### src/rtl/pwm_capture.sv
// Measures an incoming PWM waveform: period and high time in clock cycles,
// or a stuck-level report when no rising edge arrives within TIMEOUT cycles.
module pwm_capture #(
  parameter int CNT_WIDTH = 16,
  parameter int TIMEOUT   = 1000
) (
  input  logic                 clk_i,
  input  logic                 rst_ni,
  input  logic                 restart_i,
  input  logic                 pwm_i,
  output logic [CNT_WIDTH-1:0] period_o,
  output logic [CNT_WIDTH-1:0] high_o,
  output logic                 stuck_o,
  output logic                 stuck_level_o,
  output logic                 sample_valid_o
);

  // IDLE: phase unknown | MEASURE: phase locked, reporting | STUCK: timed out, tracking level
  typedef enum logic [1:0] {ST_IDLE, ST_MEASURE, ST_STUCK} state_e;

  localparam logic [CNT_WIDTH-1:0] TimeoutC = CNT_WIDTH'(TIMEOUT);
  localparam logic [CNT_WIDTH-1:0] OneC     = CNT_WIDTH'(1);

  state_e               state_q, state_d;
  logic                 s1_q, s2_q, s3_q;
  logic [CNT_WIDTH-1:0] period_cnt_q, period_cnt_d;
  logic [CNT_WIDTH-1:0] high_cnt_q, high_cnt_d;
  logic [CNT_WIDTH-1:0] period_q, period_d;
  logic [CNT_WIDTH-1:0] high_q, high_d;
  logic                 stuck_q, stuck_d;
  logic                 level_q, level_d;
  logic                 valid_q, valid_d;
  logic                 rise;
  logic                 tmo;

  assign rise = s2_q & ~s3_q;
  assign tmo  = (period_cnt_q == TimeoutC);

  always_ff @(posedge clk_i or negedge rst_ni) begin
    if (!rst_ni) begin
      s1_q         <= 1'b0;
      s2_q         <= 1'b0;
      s3_q         <= 1'b0;
      state_q      <= ST_IDLE;
      period_cnt_q <= '0;
      high_cnt_q   <= '0;
      period_q     <= '0;
      high_q       <= '0;
      stuck_q      <= 1'b0;
      level_q      <= 1'b0;
      valid_q      <= 1'b0;
    end else begin
      s1_q         <= pwm_i;
      s2_q         <= s1_q;
      s3_q         <= s2_q;
      state_q      <= state_d;
      period_cnt_q <= period_cnt_d;
      high_cnt_q   <= high_cnt_d;
      period_q     <= period_d;
      high_q       <= high_d;
      stuck_q      <= stuck_d;
      level_q      <= level_d;
      valid_q      <= valid_d;
    end
  end

  always_comb begin
    state_d      = state_q;
    period_cnt_d = period_cnt_q;
    high_cnt_d   = high_cnt_q;
    period_d     = period_q;
    high_d       = high_q;
    stuck_d      = stuck_q;
    level_d      = level_q;
    valid_d      = 1'b0;

    if (restart_i) begin
      state_d      = ST_IDLE;
      period_cnt_d = '0;
      high_cnt_d   = '0;
    end else begin
      // Counters saturate at the timeout so a stuck input never wraps them.
      if (rise) begin
        period_cnt_d = OneC;
        high_cnt_d   = OneC;
      end else if (!tmo) begin
        period_cnt_d = period_cnt_q + OneC;
        high_cnt_d   = high_cnt_q + {{(CNT_WIDTH-1){1'b0}}, s2_q};
      end

      unique case (state_q)
        ST_IDLE: begin
          if (rise) begin
            state_d = ST_MEASURE;
          end else if (tmo) begin
            state_d  = ST_STUCK;
            period_d = '0;
            high_d   = '0;
            stuck_d  = 1'b1;
            level_d  = s2_q;
            valid_d  = 1'b1;
          end
        end
        ST_MEASURE: begin
          if (rise) begin
            period_d = period_cnt_q;
            high_d   = high_cnt_q;
            stuck_d  = 1'b0;
            level_d  = 1'b0;
            valid_d  = 1'b1;
          end else if (tmo) begin
            state_d  = ST_STUCK;
            period_d = '0;
            high_d   = '0;
            stuck_d  = 1'b1;
            level_d  = s2_q;
            valid_d  = 1'b1;
          end
        end
        ST_STUCK: begin
          if (rise) begin
            state_d = ST_MEASURE;
          end else begin
            level_d = s2_q;
          end
        end
        default: state_d = ST_IDLE;
      endcase
    end
  end

  assign period_o       = period_q;
  assign high_o         = high_q;
  assign stuck_o        = stuck_q;
  assign stuck_level_o  = level_q;
  assign sample_valid_o = valid_q;

endmodule

### config.mk
export PLATFORM = asap7
export DESIGN_NAME = pwm_capture
export DESIGN_NICKNAME = d
export VERILOG_FILES = /design/src/rtl/pwm_capture.sv
export SDC_FILE = /design/constraint.sdc
export NUM_CORES = 1
export LEC_CHECK = 0
export BUFFER_PORTS_ARGS = -buffer_cell BUFx4_ASAP7_75t_R
export CORE_UTILIZATION = 59
export CORNER = TC
export DETAILED_ROUTE_END_ITERATION = 6
export GPL_ROUTABILITY_DRIVEN = 0
export PLACE_DENSITY = 0.91
export SLEW_MARGIN = 20
export SYNTH_ARGS = -nofsm -noshare
export SYNTH_HDL_FRONTEND = slang
export SYNTH_SLANG_ARGS = --single-unit
### constraint.sdc
# times in ps, capacitances in fF
create_clock -name clk_i -period 375 [get_ports clk_i]
set_clock_uncertainty 15 [all_clocks]
set_input_delay 75 -clock clk_i [delete_from_list [all_inputs] [get_ports clk_i]]
set_output_delay 75 -clock clk_i [all_outputs]
set_load 1 [all_outputs]
Yosys cells after proc, flatten, opt, wreduce, memory -nomap -nowiden
Cells that the tools add are included.
- flip-flop bits (word level): 72
- latch bits: 0
- bits in writable memories: 0
- memory bits (read-only): 0
- input bits: 4
- output and inout port bits: 35
- word-level logic and storage cells: 64
- memories: 0
- $add $sub $neg: 2
- multipliers: 0
- divide/modulo/power cells: 0
- $lt $le $gt $ge: 0
- equal/unequal tests: 8
- shift-type cells: 0
- mux-type cells: 34
- bitwise gates (word level): 3
- reduce and logical (&&, ||, !) cells: 6
- operators by type and width (cell ; count):
    2-to-1 mux 16 bit ; 12
    one-hot mux 16 bit (2 select lines) ; 2
    adder 16 x 1 -> 16 bit ; 1
    adder 16 x 1 -> 16 bit (second input constant) ; 1
    equality test 16 x 10 -> 1 bit (second input constant) ; 1
    2-to-1 mux 1 bit ; 11
    2-to-1 mux 2 bit ; 5
    inequality test 3 bit (second input constant) ; 3
    one-hot mux 2 bit (3 select lines) ; 1
    inequality test 2 bit (second input constant) ; 2
    one-hot mux 1 bit (2 select lines) ; 2
    AND reduction 4 bit ; 1
    one-hot mux 1 bit (3 select lines) ; 1
    AND reduction 3 bit ; 1
    nonzero test 3 bit ; 1
    equality test 2 x 1 -> 1 bit (second input constant) ; 1
    equality test 2 bit (second input constant) ; 1
    zero test 2 bit ; 1
    inverter 1 bit ; 2
    AND reduction 2 bit ; 1
    nonzero test 2 bit ; 1
    bitwise AND 1 bit ; 1

Logic depth before layout (Yosys ltp)
Gate-level depths: netlist of run 1.
- word-level depth: 5
- depth in mapped cells: 7
- gate-level depth less buffers: 5

Least setup slack after synthesis of run 1
No wires, ideal clock.
- kind: register to register
- from: register period_cnt_q[4]
- to: register period_cnt_q[10]
- library setup time: 20.9 ps
- data arrival time: 275.1 ps
- data required time: 339.1 ps
- slack: 64.0 ps
- stages on the path, launching flop included: 7
- buffers on the path: 1
- clock period less this slack: 311.0 ps
- cells stage by stage: DFFASRHQNx1 -> OR5x1 -> OR3x1 -> BUFx3 -> OR4x1 -> NAND2x1 -> AND3x1
- cells in the longest elaborated chain, start to end: 4
- elaborated cells on any way between the ends: 6
- those cells by class: add/sub: 1; eq/ne: 2; mux: 3
- ends and longest elaborated chain (element ; line ; RTL):
    start: declaration ; 26 ; logic [CNT_WIDTH-1:0] period_cnt_q, period_cnt_d;
    start signal: assignment ; 57 ; period_cnt_q <= period_cnt_d;
    adder 16 x 1 -> 16 bit ; 87 ; period_cnt_d = period_cnt_q + OneC;
    2-to-1 mux 16 bit ; 86 ; end else if (!tmo) begin
    2-to-1 mux 16 bit ; 83 ; if (rise) begin
    2-to-1 mux 16 bit ; 77 ; if (restart_i) begin
Parallel ways exist; a longest one is shown, timed or not. The select of a mux whose other input is x is not followed.
A chain may end at the register's enable or synchronous reset.

Worst setup path in the final report of run 1
- from: register period_cnt_q[3]
- to: register period_cnt_q[10]
Same word-level chain as after synthesis.

==> impl_metrics.env, run 1 <==
export IMPL_async_flop_share_pct=100.0
export IMPL_critical_path_required_ps=406
export IMPL_clockRootBuffer="BUFx2"
export IMPL_yosys_top_cells_count="73 x INVx1, 72 x DFFASRHQNx1, 45 x OA211x2"
export IMPL_power_density_nw_per_um2=7526
export IMPL_insertion_delay_ps=64
export IMPL_grt_first_pass_wirelength_um=1459
export IMPL_drive_above_1_share_pct=34.18
export IMPL_placed_cell_area_sq_um=60.07
export IMPL_hold_viol_final=0
export IMPL_synth_top_cell_by_area="DFFASRHQNx1"
export IMPL_power_leakage_uw=0.04367
export IMPL_maxSlewViolCount=0
export IMPL_die_area_sq_um=129.6
export IMPL_final_core_util_pct=72.08
export IMPL_cts_inserted_buffers=9
export IMPL_avgRoutedWirePerCell_um=1.609
export IMPL_crit_family="simple AND/OR/NAND/NOR gates"
export IMPL_timing_slew_headroom_pct=35.62
export IMPL_wl_m2_um=292
export IMPL_m4_length_um=110
export IMPL_tns_ps=0
export IMPL_ios=39
export IMPL_drtIter0Drc=159
export IMPL_final_antenna_net_count=0
export IMPL_start_util_pct=60.59
export IMPL_fin_area_sq_um=61.82
export IMPL_dp_cells=522
export IMPL_endpoint_kind="flip-flop"
export IMPL_place_hpwl_um=614.3
export IMPL_cp_slowest_stage_delay_ps=79
export IMPL_die_w_um=11.38
export IMPL_synth_most_common_cell="INVx1"
export IMPL_h_tree_depth=3
export IMPL_setup_viol=0
export IMPL_synth_area_sq_um=51.96
export IMPL_cp_max_fo=9
export IMPL_crit_path_start_kind="flip-flop"
export IMPL_status="finished clean"
export IMPL_avgViaCountPerCell=6.523
export IMPL_postSynthCellCount=357
export IMPL_std_cell_rows=34
export IMPL_fmax_ghz=2.988
export IMPL_clockBufferDepth=2
export IMPL_layout_nets=470
export IMPL_yosys_area_top_type_share_pct=52.53
export IMPL_min_period_ps=334.6
export IMPL_yosysSeqAreaShare_pct=52.53
export IMPL_cts_resized_gates=0
export IMPL_critPathKind="flip-flop to flip-flop"
export IMPL_finalCritPeriodShare_pct=89.23
export IMPL_globalRouteTotalUtil_pct=8.829
export IMPL_ir_drop_uv=2508
export IMPL_area_growth_pct=18.97
export IMPL_syn_area_per_cell_sq_um=0.1456
export IMPL_slowest_stage="DFFASRHQNx1"
export IMPL_wl_m3_um=440
export IMPL_synth_ff_type="DFFASRHQNx1"
export IMPL_wl_um=867
export IMPL_maxCapViolCount=0
export IMPL_drtPass1Iterations=4
export IMPL_core_sq_um=85.76
export IMPL_diodes=0
export IMPL_synth_seq_cells=72
export IMPL_critPathBufInv=0
export IMPL_hold_path_class="primary input to asynchronous set/reset pin"
export IMPL_grt_max_degree=73
export IMPL_nFillCells=403
export IMPL_rrSetupSlack_ps=40
export IMPL_crit_path_cell_trace="OR5x1 > OR3x1 > OR4x1 > NAND2x1 > AND3x1"
export IMPL_ys_types=31
export IMPL_crit_arrival_ps=365
export IMPL_remaining_drc_errors=0
export IMPL_cts_tree="built"
export IMPL_synthesis_yosys_warnings=1
export IMPL_clkTransAtPathRegs_ps=37
export IMPL_post_synth_main_area_contributors="DFFASRHQNx1 53%, OA211x2 10%, INVx1 6.1%, OR2x2 6.1%, OAI21x1 3.6%"
export IMPL_grt_ovfl_total=0
export IMPL_worst_pin_slew_ps=206.0
export IMPL_grt_pass1_vias=3221
export IMPL_portBuffers=38
export IMPL_finalNonFillerCells=539
export IMPL_cts_sinks=72
export IMPL_rsz0062_at_grt="no"
export IMPL_die_h_um=11.38
export IMPL_via_count=3516
## routing by layer
metal / part of all wire (%) / global-route usage (%)
M2: 34 / 20.91
M3: 51 / 17.37
M4: 13 / 2.970
M5: 2.8 / 2.252
M6: 0 / 0
M7: 0 / 0
## cells in the final DEF (no fill, tap or decap), types with 5 or more instances in the layout
cell type,n
BUFx2,10
DFFASRHQNx1,72
BUFx4,38
AO21x1,8
OAI21x1,16
OR4x1,9
AND4x1,5
OR2x2,36
TIEHIx1,72
NOR2x1,5
NAND2x1,15
INVx1,73
OR3x1,13
AND3x1,14
AND2x2,8
BUFx3,6
OA211x2,45
## path summary, 6_finish.rpt
path / from / endpoint / cells after the start
setup / recovery: period_cnt_q[3] / period_cnt_q[10] / 5
max in group asynchronous: rst_ni / period_o[15] / 1
hold reg to reg: s1_q / s2_q / 1
hold / removal: rst_ni / high_o[5] / 1
min in group clk_i: pwm_i / s1_q / 2
setup reg to reg: period_cnt_q[3] / period_cnt_q[10] / 5
## power breakdown
part	switching (uW)	internal, uW	total [uW]
clock	78.9	69.6	149
sequential	10.1	193	203
combinational	46.4	66.8	113
total	135	330	465
## cell families after synthesis
group,Yosys count,share of synthesized area (%)
buffers and inverters,92,9.091
other,1,0.08418
AO/OA/AOI/OAI,74,16.44
XOR/XNOR,4,1.263
AND/OR/NAND/NOR,114,20.59
flip-flops,72,52.53
## state kept, by name, summed over array words and instances, names as in the netlist
name and count:
high_cnt_q 16, high_o 16, period_cnt_q 16, period_o 16, state_q 2, s1_q 1, s2_q 1, s3_q 1
sample_valid_o 1, stuck_level_o 1, stuck_o 1
## what timing repair did
| action | 4_1_cts | 5_1_grt |
|---|---|---|
| endpoints found under the hold margin | 1 | 0 |
| setup buffers | 0 | 0 |
| hold buffers | 1 | 0 |
## cell type report
class	instances	area (sq um)	area share [%]
sequential	72	27.29	44.15
multi-input combinational	192	19.90	32.19
timing repair buffer	46	4.622	7.476
inverter	73	3.193	5.165
tie	72	3.149	5.094
tap	68	1.983	3.208
clock buffer	13	1.443	2.335
clock inverter	3	0.2333	0.3774
## stage by stage
step	hold WS, ps	total power (uW)	setup slack (ps)
floorplan	31.63	270.3	64.00
global placement	31.83	321.5	51.59
detailed placement	32.81	323.4	48.73
CTS	14.51	467.5	42.03
global route	8.854	480.7	29.54
finish	11.01	465.3	40.38
Power figures use the tool's default switching activity.
==> run 2: changes to the inputs <==
--- a/config.mk
+++ b/config.mk
@@ -11,6 +11,7 @@
 export DETAILED_ROUTE_END_ITERATION = 6
 export GPL_ROUTABILITY_DRIVEN = 0
 export PLACE_DENSITY = 0.91
+export RECOVER_POWER = 100
 export SLEW_MARGIN = 20
 export SYNTH_ARGS = -nofsm -noshare
 export SYNTH_HDL_FRONTEND = slang
==> impl_metrics.env, run 2 (synthesis results as in run 1) <==
export IMPL_whs_endpoint="s1_q"
export IMPL_tns_ps=0
export IMPL_ir_drop_uv=2512
export IMPL_die_area_sq_um=129.6
export IMPL_mostFrequentLayoutCell="INVx1"
export IMPL_portBuffers=38
export IMPL_globalRouteTotalUtil_pct=8.829
export IMPL_ios=39
export IMPL_hold_path_class="primary input to flip-flop"
export IMPL_nFillCells=411
export IMPL_timing_slew_headroom_pct=-3.367
export IMPL_clkTransAtPathRegs_ps=36
export IMPL_h_tree_depth=3
export IMPL_worst_pin_slew_ps=330.8
export IMPL_place_hpwl_um=614.3
export IMPL_critPathKind="flip-flop to flip-flop"
export IMPL_cts_tree="built"
export IMPL_grt_pass1_vias=3221
export IMPL_finalNonFillerCells=539
export IMPL_layout_common_cells="73 x INVx1, 72 x DFFASRHQNx1, 72 x TIEHIx1"
export IMPL_setup_viol=0
export IMPL_status="complete, but fails checks"
export IMPL_violations="slew limit"
export IMPL_layout_nets=470
export IMPL_crit_arrival_ps=393
export IMPL_r2r_end="period_o[2]"
export IMPL_endpoint_kind="flip-flop"
export IMPL_std_cell_rows=34
export IMPL_grt_first_pass_wirelength_um=1459
export IMPL_die_w_um=11.38
export IMPL_grt_max_degree=73
export IMPL_avgRoutedWirePerCell_um=1.620
export IMPL_critical_path_required_ps=419
export IMPL_drtIter0Drc=179
export IMPL_final_core_util_pct=71.61
export IMPL_cts_setup_buffers=0
export IMPL_power_density_nw_per_um2=7581
export IMPL_hold_depth=2
export IMPL_hold_viol_final=0
export IMPL_min_from="pwm_i"
export IMPL_remaining_drc_errors=0
export IMPL_cts_sinks=72
export IMPL_r2r_start="period_cnt_q[10]"
export IMPL_holdWs_ps=13.46
export IMPL_min_period_ps=349.1
export IMPL_fmax_ghz=2.865
export IMPL_power_leakage_uw=0.04319
export IMPL_clockRootBuffer="BUFx2"
export IMPL_dp_cells=522
export IMPL_avgViaCountPerCell=6.490
export IMPL_register_area_sq_um=27.29
export IMPL_area_growth_pct=18.18
export IMPL_rr_worst_depth=6
export IMPL_cts_inserted_buffers=9
export IMPL_drtPass1Iterations=4
export IMPL_p_total_uw=465.6
export IMPL_start_util_pct=60.59
export IMPL_diodes=0
export IMPL_cts_resized_gates=0
export IMPL_drive_above_1_share_pct=33.76
export IMPL_cp_max_fo=32
export IMPL_crit_path_start_kind="flip-flop"
export IMPL_grt_ovfl_total=0
export IMPL_rsz0062_at_grt="no"
export IMPL_via_count=3498
export IMPL_maxSlewViolCount=42
export IMPL_rrSetupSlack_ps=26
export IMPL_clockBufferDepth=2
export IMPL_wl_um=873
export IMPL_multi_input_area_sq_um=19.61
export IMPL_finalCritPeriodShare_pct=93.09
export IMPL_final_antenna_net_count=0
export IMPL_maxCapViolCount=0
export IMPL_die_h_um=11.38
export IMPL_insertion_delay_ps=65
export IMPL_core_sq_um=85.76
run 2: cell count changes in the layout (fill, tap and decap cells not counted):
cell,previous run,this run
AND5x2,1,0
AND2x4,1,0
AND2x2,8,9
BUFx3,6,5
NAND2x2,1,0
NAND2x1,15,16
BUFx6f,1,0
AND5x1,0,1
BUFx4,38,37
BUFx2,10,13
run 2: area by class of cell:
cell class	instances	share of cell area [%]
timing repair buffer	46	7.336
clock buffer	13	2.350
inverter	73	5.199
multi-input combinational	192	31.93
sequential	72	44.44
tie	72	5.128
clock inverter	3	0.3799
tap	68	3.229
run 2: layer usage:
| metal | global-route usage [%] | vias to the layer above | routed length (um) |
|---|---|---|---|
| M6 | 0 | 0 | 0 |
| M5 | 2.252 | 0 | 24 |
| M2 | 20.91 | 1899 | 297 |
| M1 | - | 1320 | - |
| M3 | 17.37 | 245 | 445 |
| M7 | 0 | - | 0 |
| M4 | 2.970 | 34 | 105 |
run 2: where the power goes:
group | switching, uW | internal [uW] | leakage, uW
clock network | 79.6 | 69.6 | 0.00203
registers | 10.0 | 193 | 0.0115
logic | 46.4 | 66.4 | 0.0297
run 2: timing repair:
| action | 4_1_cts | 5_1_grt |
|---|---|---|
| hold endpoints to repair | 1 | 0 |
| endpoints found under the setup margin | 0 | 0 |
| hold buffers | 1 | 0 |
run 2: critical path: stages, from the launching register on:
cell,delay [ps]
DFFASRHQNx1,81
AND4x1,38
AND5x1,53
NAND2x1,30
OR3x1,36
BUFx3,38
OA211x2,49
run 2: metrics by stage:
step,setup WS (ps),area (sq um)
after floorplan,64.00,55.07
after global placement,51.59,60.07
after detailed placement,48.73,60.07
after CTS,42.03,61.82
after global routing,19.20,61.41
final,25.92,61.41
run 2: worst max path at each step:
stage | from | endpoint | slack [ps] | depth (start not counted)
after floorplan | period_cnt_q[4] | period_cnt_q[10] | 64 | 6
after global placement | period_cnt_q[1] | period_cnt_q[10] | 52 | 5
after detailed placement | period_cnt_q[10] | period_o[14] | 49 | 6
after CTS | period_cnt_q[3] | period_cnt_q[10] | 42 | 5
after global routing | period_cnt_q[8] | period_o[1] | 19 | 6
final | period_cnt_q[10] | period_o[2] | 26 | 6
